[src/rtl/key4_onehot.sv]
// Four-key push-button front end: synchronize, debounce, then capture a single key as a
// one-hot code held until acknowledged. Simultaneous multi-key presses flag multi_err instead.
module key4_onehot #(
  parameter int unsigned DEB_CYCLES = 4
) (
  input  logic       clk,
  input  logic       rst,
  input  logic [3:0] key_in,
  input  logic       ack,
  output logic [3:0] onehot,
  output logic       valid,
  output logic       multi_err
);

  typedef enum logic [1:0] {StIdle, StHold, StWaitRel} state_e;

  localparam logic [7:0] CntMax = 8'(DEB_CYCLES - 1);

  logic [3:0] s1_q, s2_q;
  logic [3:0] cand_q, cand_d;
  logic [3:0] deb_q, deb_d;
  logic [7:0] cnt_q, cnt_d;
  logic [3:0] onehot_q, onehot_d;
  logic       valid_q, valid_d;
  logic       multi_err_q, multi_err_d;
  state_e     state_q, state_d;

  logic one_key, multi_key;

  // Debounce: a vector must sit unchanged in s2 for DEB_CYCLES samples; cnt saturates.
  always_comb begin
    cand_d = cand_q;
    cnt_d  = cnt_q;
    deb_d  = deb_q;
    if (s2_q != cand_q) begin
      cand_d = s2_q;
      cnt_d  = '0;
    end else if (cnt_q == CntMax) begin
      deb_d = cand_q;
    end else begin
      cnt_d = cnt_q + 8'd1;
    end
  end

  assign one_key   = (deb_q != 4'b0000) && ((deb_q & (deb_q - 4'd1)) == 4'b0000);
  assign multi_key = (deb_q != 4'b0000) && !one_key;

  always_ff @(posedge clk or posedge rst) begin
    if (rst) begin
      s1_q        <= '0;
      s2_q        <= '0;
      cand_q      <= '0;
      cnt_q       <= '0;
      deb_q       <= '0;
      onehot_q    <= '0;
      valid_q     <= 1'b0;
      multi_err_q <= 1'b0;
    end else begin
      s1_q        <= key_in;
      s2_q        <= s1_q;
      cand_q      <= cand_d;
      cnt_q       <= cnt_d;
      deb_q       <= deb_d;
      onehot_q    <= onehot_d;
      valid_q     <= valid_d;
      multi_err_q <= multi_err_d;
    end
  end

  always_ff @(posedge clk or posedge rst) begin
    if (rst) state_q <= StIdle;
    else     state_q <= state_d;
  end

  always_comb begin
    state_d = state_q;
    unique case (state_q)
      StIdle: begin
        if (one_key)        state_d = StHold;
        else if (multi_key) state_d = StWaitRel;
      end
      StHold: begin
        if (ack) state_d = StWaitRel;
      end
      StWaitRel: begin
        if (deb_q == 4'b0000) state_d = StIdle;
      end
      default: state_d = StIdle;
    endcase
  end

  // HOLD ignores deb entirely, so a release or second key cannot disturb the held code.
  always_comb begin
    onehot_d    = onehot_q;
    valid_d     = valid_q;
    multi_err_d = 1'b0;
    unique case (state_q)
      StIdle: begin
        onehot_d = '0;
        valid_d  = 1'b0;
        if (one_key) begin
          onehot_d = deb_q;
          valid_d  = 1'b1;
        end else if (multi_key) begin
          multi_err_d = 1'b1;
        end
      end
      StHold: begin
        if (ack) begin
          onehot_d = '0;
          valid_d  = 1'b0;
        end
      end
      StWaitRel: begin
        onehot_d = '0;
        valid_d  = 1'b0;
      end
      default: begin
        onehot_d = '0;
        valid_d  = 1'b0;
      end
    endcase
  end

  assign onehot    = onehot_q;
  assign valid     = valid_q;
  assign multi_err = multi_err_q;

endmodule

[config.mk]
export PLATFORM = asap7
export DESIGN_NAME = key4_onehot
export DESIGN_NICKNAME = d
export VERILOG_FILES = /design/src/rtl/key4_onehot.sv
export SDC_FILE = /design/constraint.sdc
export NUM_CORES = 1
export LEC_CHECK = 0
export ABC_CLOCK_PERIOD_IN_PS = 259
export BUFFER_PORTS_ARGS = -buffer_cell BUFx4_ASAP7_75t_R
export CELL_PAD_IN_SITES_DETAIL_PLACEMENT = 0
export CELL_PAD_IN_SITES_GLOBAL_PLACEMENT = 2
export CORE_ASPECT_RATIO = 0.7
export CORE_MARGIN = 1.2
export CORE_UTILIZATION = 40
export CORNER = TC
export CTS_CLUSTER_DIAMETER = 15
export DETAILED_ROUTE_END_ITERATION = 10
export GPL_ROUTABILITY_DRIVEN = 0
export MAX_ROUTING_LAYER = M5
export PLACE_DENSITY = 0.89
export SETUP_SLACK_MARGIN = 30.0
export SLEW_MARGIN = 20
export SYNTH_ARGS = -nofsm -noshare
export SYNTH_HDL_FRONTEND = slang
export SYNTH_SLANG_ARGS = --single-unit
[constraint.sdc]
# times in ps, capacitances in fF
create_clock -name clk -period 259 [get_ports clk]
set_input_delay 51.8 -clock clk [delete_from_list [all_inputs] [get_ports clk]]
set_output_delay 51.8 -clock clk [all_outputs]
set_load 2 [all_outputs]
==> key figures, run 1 <==
Run status
  • Status: complete, no violations

Clocking
  • Sink Count: 32
  • Worst-path clk slew: 30 ps
  • CTS root buffer: BUFx2
  • H-Tree Depth: 2
  • CTS buffer count: 5
  • Clock buffer depth: 2
  • CTS tree: done
  • Clock Latency Late Sink: 51 ps

Floorplanning
  • Chip height: 8.35 um
  • Die span in x: 10.9 um
  • Starting Density: 0.423
  • Die Footprint: 90.9 um^2
  • CORE AREA: 47.8 um^2
  • Boundary pin count: 13
  • Row cnt: 21

STA
  • Fin. max-slew vios: 0
  • Setup TNS Final: 0 ps
  • Fin worst setup slack: 34.8 ps
  • Max_slew headroom: 0.685
  • Final Skew: 4.69 ps
  • Period utilization: 0.866
  • RSZ-0062 raised after global routing: false
  • Final Hold Fails: 0
  • WHS: 21.0 ps
  • Final Setup Violations: 0
  • Worst Tran Pin Value: 101 ps
  • Fmax: 4.46 GHz
  • Tmin final: 224 ps

Critical path
  • Req. time, crit path: 294 ps
  • Crit Path Class: register to register
  • Critical path capture point type: register
  • Max Fanout on Critical Path: 2
  • Critical Path AT: 259 ps
  • CP startpoint kind: register

GRT
  • Grt ovf: 0
  • GRT Total Usage: 0.0580
  • First-pass GRT wire length: 520 um
  • Largest net degree at the start of global routing: 33
  • Vias in the first global route: 1162

Cells and area
  • Fin util: 0.546
  • Share of layout cells above drive strength 1: 0.317
  • Area growth from synthesis to layout: 29.1%
  • Commonest cells after routing, fill and taps aside: DFFASRHQNx1 (32), TIEHIx1 (32), INVx1 (20)
  • Diodes inserted: 0
  • Nets: 189
  • Final design area excluding fillers: 26.1 um^2

Logic synthesis
  • Post-synthesis cell area: 20.2 um^2
  • Yosys reg bits: 32
  • Sequential share of the synthesized area: 0.600
  • Syn. warnings: 1
  • Simple-Gate Fraction of Synth Area: 0.155
  • Cells after Synth: 118
  • XOR/XNOR Fraction of Synth Area: 0.0476
  • Adder-cell share of the synthesized area: 0.00649
  • Avg Inst Size Synth: 0.171 um^2
  • Largest family of logic cells by synthesized area: simple AND/OR/NAND/NOR gates
  • Compound-Gate Fraction of Synth Area: 0.119
  • Synth unique cells: 29

Route
  • Initial drt markers: 8
  • Via Count: 1220
  • Vias per Instance: 5.42
  • Final ANT Viol Nets: 0
  • # DRC: 0
  • Wirelength per Cell: 1.28 um
  • Final WL: 288 um
  • Drt pass-1 iters: 2

Power
  • Peak VDD IR: 0.00270 V
  • LEAKAGE: 19.5 nW
  • Pwr dens: 8070 nW/um^2

Place
  • HPWL after DPL: 203 um
  • Area post-placement: 24.0 um^2
  • Port Buffers: 12
  • Pre-CTS setup slack: 23.7 ps

Run
  • # Max-Cap Violations: 0

Min path
  • Worst min-delay path category: input port to register
-- cell families after synthesis --
family / after synthesis
AND/OR/NAND/NOR: 33
flip-flops: 32
buffers and inverters: 26
AO/OA/AOI/OAI: 19
XOR/XNOR: 6
adder cells (fa/ha/maj): 1
other: 1
-- report_power, final --
group / leakage (nW) / internal (mW) / switching [mW] / total, mW
logic: 13.6 / 0.00737 / 0.0102 / 0.0176
clock network: 0.895 / 0.0469 / 0.0487 / 0.0956
registers: 4.97 / 0.0951 / 0.00209 / 0.0972
-- state kept, by name, summed over array words and instances (netlist names) --
| signal | count |
|---|---|
| cnt_q | 8 |
| cand_q | 4 |
| deb_q | 4 |
| onehot | 4 |
| s1_q | 4 |
| s2_q | 4 |
| state_q | 2 |
| multi_err | 1 |
| valid | 1 |
-- final cells by class --
class | count | area [um^2]
fill | 237 | 21.7
sequential | 32 | 12.1
multi-input combinational | 59 | 6.75
timing repair buffer | 32 | 2.92
tie | 32 | 1.40
tap | 42 | 1.22
inverter | 20 | 0.875
clock buffer | 7 | 0.714
clock inverter | 1 | 0.0729
-- final timing paths --
check                      slack [ps]      start        end  depth (start not counted)
hold reg to reg                    45    s1_q[0]    s2_q[0]                          1
min in group asynchronous          36        rst    s1_q[2]                          3
max in group asynchronous         190        rst  multi_err                          3
hold / removal                     21  key_in[1]    s1_q[1]                          2
setup reg to reg                   35   cnt_q[1]   cnt_q[7]                          4
setup / recovery                   35   cnt_q[1]   cnt_q[7]                          4
-- critical path, cell delays in order, from the launching register on --
cell and delay [ps]:
DFFASRHQNx1 65, OR5x1 54, OR3x1 36, XOR2x2 36
AND2x4 18
-- timing repair --
action	CTS	global route
endpoints found under the hold margin	0	4
setup buffers	8	2
setup endpoints to repair	6	3
pin swaps	1	2
resized for setup	0	2
hold buffers	0	4
-- through the flow --
step / total power [mW] / cells
2_1_floorplan: 0.113 / 149
3_3_place_gp: 0.117 / 203
3_5_place_dp: 0.117 / 203
4_1_cts: 0.212 / 219
5_1_grt: 0.220 / 225
6_report: 0.210 / 225
-- cells in the mapped netlist --
cell type,n,area (um^2)
TIEHIx1,1,0.0437
NAND2x1,9,0.787
AND5x1,1,0.117
AND4x1,1,0.102
OA21x2,3,0.306
AND3x2,3,0.306
OR5x1,1,0.117
DFFASRHQNx1,32,12.1
NAND2x2,1,0.146
OAI22x1,4,0.583
NOR2x1,2,0.175
OR2x2,1,0.0875
OR3x1,3,0.262
AO32x1,1,0.117
AOI211x1,1,0.175
INVx1,20,0.875
AO211x2,1,0.233
AND2x4,1,0.146
BUFx6f,1,0.146
MAJx2,1,0.131
BUFx3,1,0.0875
AO21x1,2,0.175
XNOR2x2,4,0.642
XOR2x2,2,0.321
AOI21x1,5,0.583
OR4x1,1,0.102
AND3x1,9,0.787
OAI21x1,2,0.233
BUFx2,4,0.292
-- layer usage --
layer / global-route usage / wire length, um / vias to the layer above
M6: - / 0 / 0
M7: - / 0 / -
M4: 0.0173 / 15 / 11
M3: 0.0823 / 138 / 51
M2: 0.0999 / 125 / 683
M5: 0.0195 / 8 / 0
M1: - / - / 475
Note: power is estimated with default switching activity, not from simulation.
==> run 2, diff against run 1 <==
--- a/config.mk
+++ b/config.mk
@@ -11,13 +11,13 @@
 export CELL_PAD_IN_SITES_GLOBAL_PLACEMENT = 2
 export CORE_ASPECT_RATIO = 0.7
 export CORE_MARGIN = 1.2
-export CORE_UTILIZATION = 40
+export CORE_UTILIZATION = 42
 export CORNER = TC
 export CTS_CLUSTER_DIAMETER = 15
 export DETAILED_ROUTE_END_ITERATION = 10
 export GPL_ROUTABILITY_DRIVEN = 0
 export MAX_ROUTING_LAYER = M5
-export PLACE_DENSITY = 0.89
+export PLACE_DENSITY = 0.82
 export SETUP_SLACK_MARGIN = 30.0
 export SLEW_MARGIN = 20
 export SYNTH_ARGS = -nofsm -noshare
==> key figures, run 2 (synthesized netlist as in run 1, its figures left out) <==
Critical path
  • Slowest CP cell: DFFASRHQNx1
  • Worst path bufs/invs: 0
  • Crit path from: cnt_q[3]
  • Crit Path Class: register to register
  • Critical Path AT: 271 ps
  • Req. time, crit path: 296 ps
  • Family with the most delay on the worst path: simple AND/OR/NAND/NOR gates
  • Max Fanout on Critical Path: 4
  • CP cell instances: OR5x1 -> OR3x1 -> XOR2x2 -> AND2x4
  • R2r startpoint: cnt_q[3]
  • Critical path capture point type: register
  • CP startpoint kind: register
  • Max incr delay on CP: 74 ps

Cells and area
  • Max FFs per register: 8
  • Cell Count, Final, Fillers Out: 223
  • Diodes inserted: 0
  • Fill cell count: 233
  • Nets: 189
  • Fin util: 0.586
  • Share of layout cells above drive strength 1: 0.317
  • Largest register by flop count: cnt_q
  • Area growth from synthesis to layout: 28.4%
  • Commonest cells after routing, fill and taps aside: DFFASRHQNx1 (32), TIEHIx1 (32), INVx1 (20)
  • Final design area excluding fillers: 26.0 um^2

STA
  • Fin. max-slew vios: 0
  • Final Hold Fails: 0
  • WHS: 20.7 ps
  • Tmin final: 233 ps
  • Final Skew: 4.39 ps
  • Period utilization: 0.901
  • Worst Tran Pin Value: 98.0 ps
  • Setup TNS Final: 0 ps
  • Final Setup Violations: 0
  • Max_slew headroom: 0.694
  • Fin worst setup slack: 25.6 ps
  • RSZ-0062 raised after global routing: true
  • Fmax: 4.29 GHz

Route
  • # DRC: 0
  • Vias per Instance: 5.57
  • Initial drt markers: 17
  • Final WL: 312 um
  • Drt pass-1 iters: 2
  • Wirelength per Cell: 1.40 um
  • Final ANT Viol Nets: 0
  • Via Count: 1241

Power
  • LEAKAGE: 19.4 nW
  • Power Internal: 0.144 mW
  • Pwr dens: 7890 nW/um^2
  • Sw frac: 0.298
  • Peak VDD IR: 0.00251 V
  • Total design power: 0.205 mW
  • Logic pwr share: 0.086
  • Clk pwr share: 0.438
  • Net Switching: 0.0611 mW
  • Seq pwr share: 0.476

Place
  • Pre-CTS setup slack: 24.3 ps
  • Port Buffers: 12
  • Area post-placement: 24.0 um^2
  • Inst Count DP: 202
  • HPWL after DPL: 219 um

Clocking
  • H-Tree Depth: 2
  • CTS root buffer: BUFx2
  • Clock Latency Late Sink: 51 ps
  • CTS tree: done
  • Clock buffer depth: 2
  • Worst-path clk slew: 30 ps
  • Sink Count: 32
  • CTS buffer count: 5

GRT
  • GRT Total Usage: 0.0627
  • Grt ovf: 0
  • First-pass GRT wire length: 523 um
  • Vias in the first global route: 1146
  • Largest net degree at the start of global routing: 33

Floorplanning
  • Die Footprint: 87.7 um^2
  • Boundary pin count: 13
  • CORE AREA: 44.3 um^2
  • Die span in x: 10.7 um
  • Chip height: 8.20 um
  • Row cnt: 20
  • Starting Density: 0.456

Min path
  • Hold path startpoint: key_in[0]
  • Worst min-delay path category: input port to register

Run status
  • Status: complete, no violations

Run
  • # Max-Cap Violations: 0
## run 2: cell count changes in the layout (fill, tap and decap cells not counted)
| cell | delta |
|---|---|
| BUFx10 | +1 |
| BUFx8 | -2 |
| BUFx2 | +1 |
## run 2: final timing paths
check / end / slack, ps / cells past startpoint
max reg2reg: cnt_q[7] / 26 / 4
min reg2reg: s2_q[1] / 46 / 1
max in group asynchronous: cnt_q[2] / 189 / 3
min: s1_q[0] / 21 / 2
max: cnt_q[7] / 26 / 4
min in group asynchronous: s1_q[2] / 37 / 3
## run 2: per-layer routing
metal,GRT usage,routed length (um),up-vias
M6,-,0,0
M7,-,0,-
M1,-,-,475
M2,0.108,123,698
M5,0.0222,11,0
M3,0.0866,152,55
M4,0.0209,24,13
## run 2: final cells by class
class,count,area [um^2],area share
clock inverters,1,0.0729,0.00281
clock buffers,7,0.642,0.0247
flip-flops and latches,32,12.1,0.467
tie cells,32,1.40,0.0539
repair buffers,32,2.92,0.112
inverters,20,0.875,0.0337
multi-input cells,59,6.75,0.260
well taps,40,1.17,0.0449
## run 2: what timing repair did
action,CTS,global route
endpoints found under the setup margin,7,6
hold buffers,0,4
resized for setup,1,1
hold endpoints to repair,0,4
setup buffers,7,2
pin swaps,1,1
## run 2: power by group through the flow
stage | Combinational (mW) | Clock, mW | Sequential, mW
after global routing | 0.0190 | 0.0970 | 0.0975
after global placement | 0.0163 | 0 | 0.100
after CTS | 0.0165 | 0.0925 | 0.0974
final | 0.0176 | 0.0897 | 0.0974
after detailed placement | 0.0165 | 0 | 0.101
after floorplan | 0.0122 | 0 | 0.100
==> run 3, diff against run 2 <==
--- a/config.mk
+++ b/config.mk
@@ -5,6 +5,7 @@
 export SDC_FILE = /design/constraint.sdc
 export NUM_CORES = 1
 export LEC_CHECK = 0
+export ABC_AREA = 1
 export ABC_CLOCK_PERIOD_IN_PS = 259
 export BUFFER_PORTS_ARGS = -buffer_cell BUFx4_ASAP7_75t_R
 export CELL_PAD_IN_SITES_DETAIL_PLACEMENT = 0
@@ -17,9 +18,8 @@
 export DETAILED_ROUTE_END_ITERATION = 10
 export GPL_ROUTABILITY_DRIVEN = 0
 export MAX_ROUTING_LAYER = M5
-export PLACE_DENSITY = 0.82
+export PLACE_DENSITY = 0.83
 export SETUP_SLACK_MARGIN = 30.0
-export SLEW_MARGIN = 20
 export SYNTH_ARGS = -nofsm -noshare
 export SYNTH_HDL_FRONTEND = slang
 export SYNTH_SLANG_ARGS = --single-unit
==> key figures, run 3 <==
Run status
  • Status: complete, no violations

Logic synthesis
  • Synth area leaders: DFFASRHQNx1 (53%), INVx1 (6.1%), NAND2x2 (5.7%)
  • Avg Inst Size Synth: 0.158 um^2
  • Cells after Synth: 145
  • Main flop type after synthesis: DFFASRHQNx1
  • Yosys reg bits: 32
  • Post-synthesis cell area: 22.9 um^2
  • Share of the synthesized area in the top cell type: 0.530
  • Synth unique cells: 23
  • Sequential share of the synthesized area: 0.530
  • Yosys top cell by area: DFFASRHQNx1
  • Syn. warnings: 1
  • Synth top cells by count: DFFASRHQNx1 (32), INVx1 (32), NOR2x1 (13)
  • Ys async rst share: 1.00

Run
  • # Max-Cap Violations: 0

Cells and area
  • Nets: 202
  • Cell Count, Final, Fillers Out: 239
  • Diodes inserted: 0
  • Largest register by flop count: cnt_q
  • Final design area excluding fillers: 27.4 um^2
  • Commonest cells after routing, fill and taps aside: INVx1 (32), DFFASRHQNx1 (32), TIEHIx1 (32)
  • Fill cell count: 294
  • Share of layout cells above drive strength 1: 0.277
  • Area growth from synthesis to layout: 19.7%
  • Max FFs per register: 8

Floorplanning
  • CORE AREA: 52.0 um^2
  • Chip height: 8.58 um
  • Starting Density: 0.441
  • Row cnt: 22
  • Die Footprint: 96.3 um^2
  • Boundary pin count: 13
  • Die span in x: 11.2 um

Critical path
  • Critical path capture point type: register
  • CP cell instances: NOR2x2 -> NAND2x2 -> NOR2x2 -> INVx5 -> OAI21x1 -> NAND2x2
  • Slowest CP cell: DFFASRHQNx1
  • R2r startpoint: cnt_q[0]
  • Crit Path Class: register to register
  • Max Fanout on Critical Path: 7
  • Crit path from: cnt_q[0]
  • CP startpoint kind: register
  • Max incr delay on CP: 76 ps
  • Req. time, crit path: 290 ps
  • Critical Path AT: 249 ps

Place
  • Inst Count DP: 232
  • Area post-placement: 26.8 um^2
  • Pre-CTS setup slack: 44.8 ps
  • HPWL after DPL: 225 um
  • Port Buffers: 12

Route
  • Final WL: 297 um
  • Initial drt markers: 11
  • M4 routed WL: 16 um
  • WL M2: 129 um
  • Top sig layer: M5
  • # DRC: 0
  • M3 wire len: 144 um
  • Via Count: 1227
  • Drt pass-1 iters: 3
  • Vias per Instance: 5.13
  • Final ANT Viol Nets: 0
  • Wirelength per Cell: 1.24 um

Clocking
  • Clock Latency Late Sink: 50 ps
  • CTS buffer count: 5
  • CTS tree: done
  • H-Tree Depth: 2
  • Setup Buffers After CTS: 0
  • Sink Count: 32
  • Worst-path clk slew: 29 ps
  • CTS resizes: 0
  • Clock buffer depth: 2
  • CTS root buffer: BUFx2
  • Post-cts hold buffer count: 0

STA
  • Setup TNS Final: 0 ps
  • WHS: 5.70 ps
  • Final Hold Fails: 0
  • RSZ-0062 raised after global routing: false
  • Period utilization: 0.840
  • Fin. max-slew vios: 0
  • Fmax: 4.60 GHz
  • Max_slew headroom: 0.697
  • Fin worst setup slack: 41.5 ps
  • Worst Tran Pin Value: 96.9 ps
  • Final Skew: 4.84 ps
  • Final Setup Violations: 0
  • Tmin final: 217 ps

Power
  • Peak VDD IR: 0.00215 V
  • Pwr dens: 7530 nW/um^2
  • LEAKAGE: 18.6 nW

GRT
  • GRT Total Usage: 0.0573
  • Grt ovf: 0
  • Vias in the first global route: 1254
  • First-pass GRT wire length: 541 um
  • Largest net degree at the start of global routing: 33

Min path
  • Hold path startpoint: key_in[3]
  • Worst min-delay path category: input port to register
==> run 3: changes by cell type in the layout (fill, tap and decap cells not counted), sizes merged, moves of 5 or more <==
cell / change
NAND3: +5
AND2: +5
AND3: -9
BUF: -19
AO21: +7
NOR2: +15
INV: +12
XOR2: +5
==> run 3: per-layer routing <==
layer	track usage	up-vias
M7	-	-
M6	-	0
M5	0.0140	0
M4	0.0198	10
M3	0.0838	34
M2	0.0985	688
M1	-	495
==> run 3: cells by family after synthesis <==
logic type	Yosys count	synth area share
AND/OR/NAND/NOR	46	0.229
buffers and inverters	34	0.0687
flip-flops	32	0.530
AO/OA/AOI/OAI	21	0.0929
XOR/XNOR	11	0.0783
other	1	0.00191
==> run 3: path summary, 6_finish.rpt <==
kind,slack (ps),cells past startpoint,to
setup / recovery,42,6,deb_q[2]
hold / removal,6,1,s1_q[3]
setup reg to reg,42,6,deb_q[2]
hold reg to reg,47,1,s2_q[3]
max in group asynchronous,188,3,onehot[3]
min in group asynchronous,39,3,s2_q[3]
==> run 3: metrics by stage <==
| stage | power (mW) | util |
|---|---|---|
| finish | 0.206 | 0.528 |
| global route | 0.215 | 0.528 |
| CTS | 0.209 | 0.528 |
| detailed placement | 0.124 | 0.515 |
| global placement | 0.124 | 0.515 |
| floorplan | 0.120 | - |
==> run 3: final cells by class <==
cell class	count	area, um^2	share of cell area
clock buffer	7	0.642	0.0234
timing repair buffer	13	1.31	0.0478
tap	44	1.28	0.0468
tie	32	1.40	0.0510
inverter	33	1.50	0.0548
multi-input combinational	78	9.16	0.334
sequential	32	12.1	0.442
==> run 3: power breakdown <==
| part | internal [mW] | switching, mW | leakage (nW) | total, mW |
|---|---|---|---|---|
| Combinational | 0.00908 | 0.0139 | 12.9 | 0.0230 |
| Clock | 0.0395 | 0.0456 | 0.716 | 0.0851 |
| Sequential | 0.0950 | 0.00317 | 4.97 | 0.0982 |
| Total | 0.144 | 0.0627 | 18.6 | 0.206 |
==> run 3: critical path, delay by kind of cell, from the launching register on <==
family                 cells  cell delay [ps]
AND/OR/NAND/NOR            4               90
AO/OA/AOI/OAI              1               15
flip-flops                 1               76
buffers and inverters      1               17
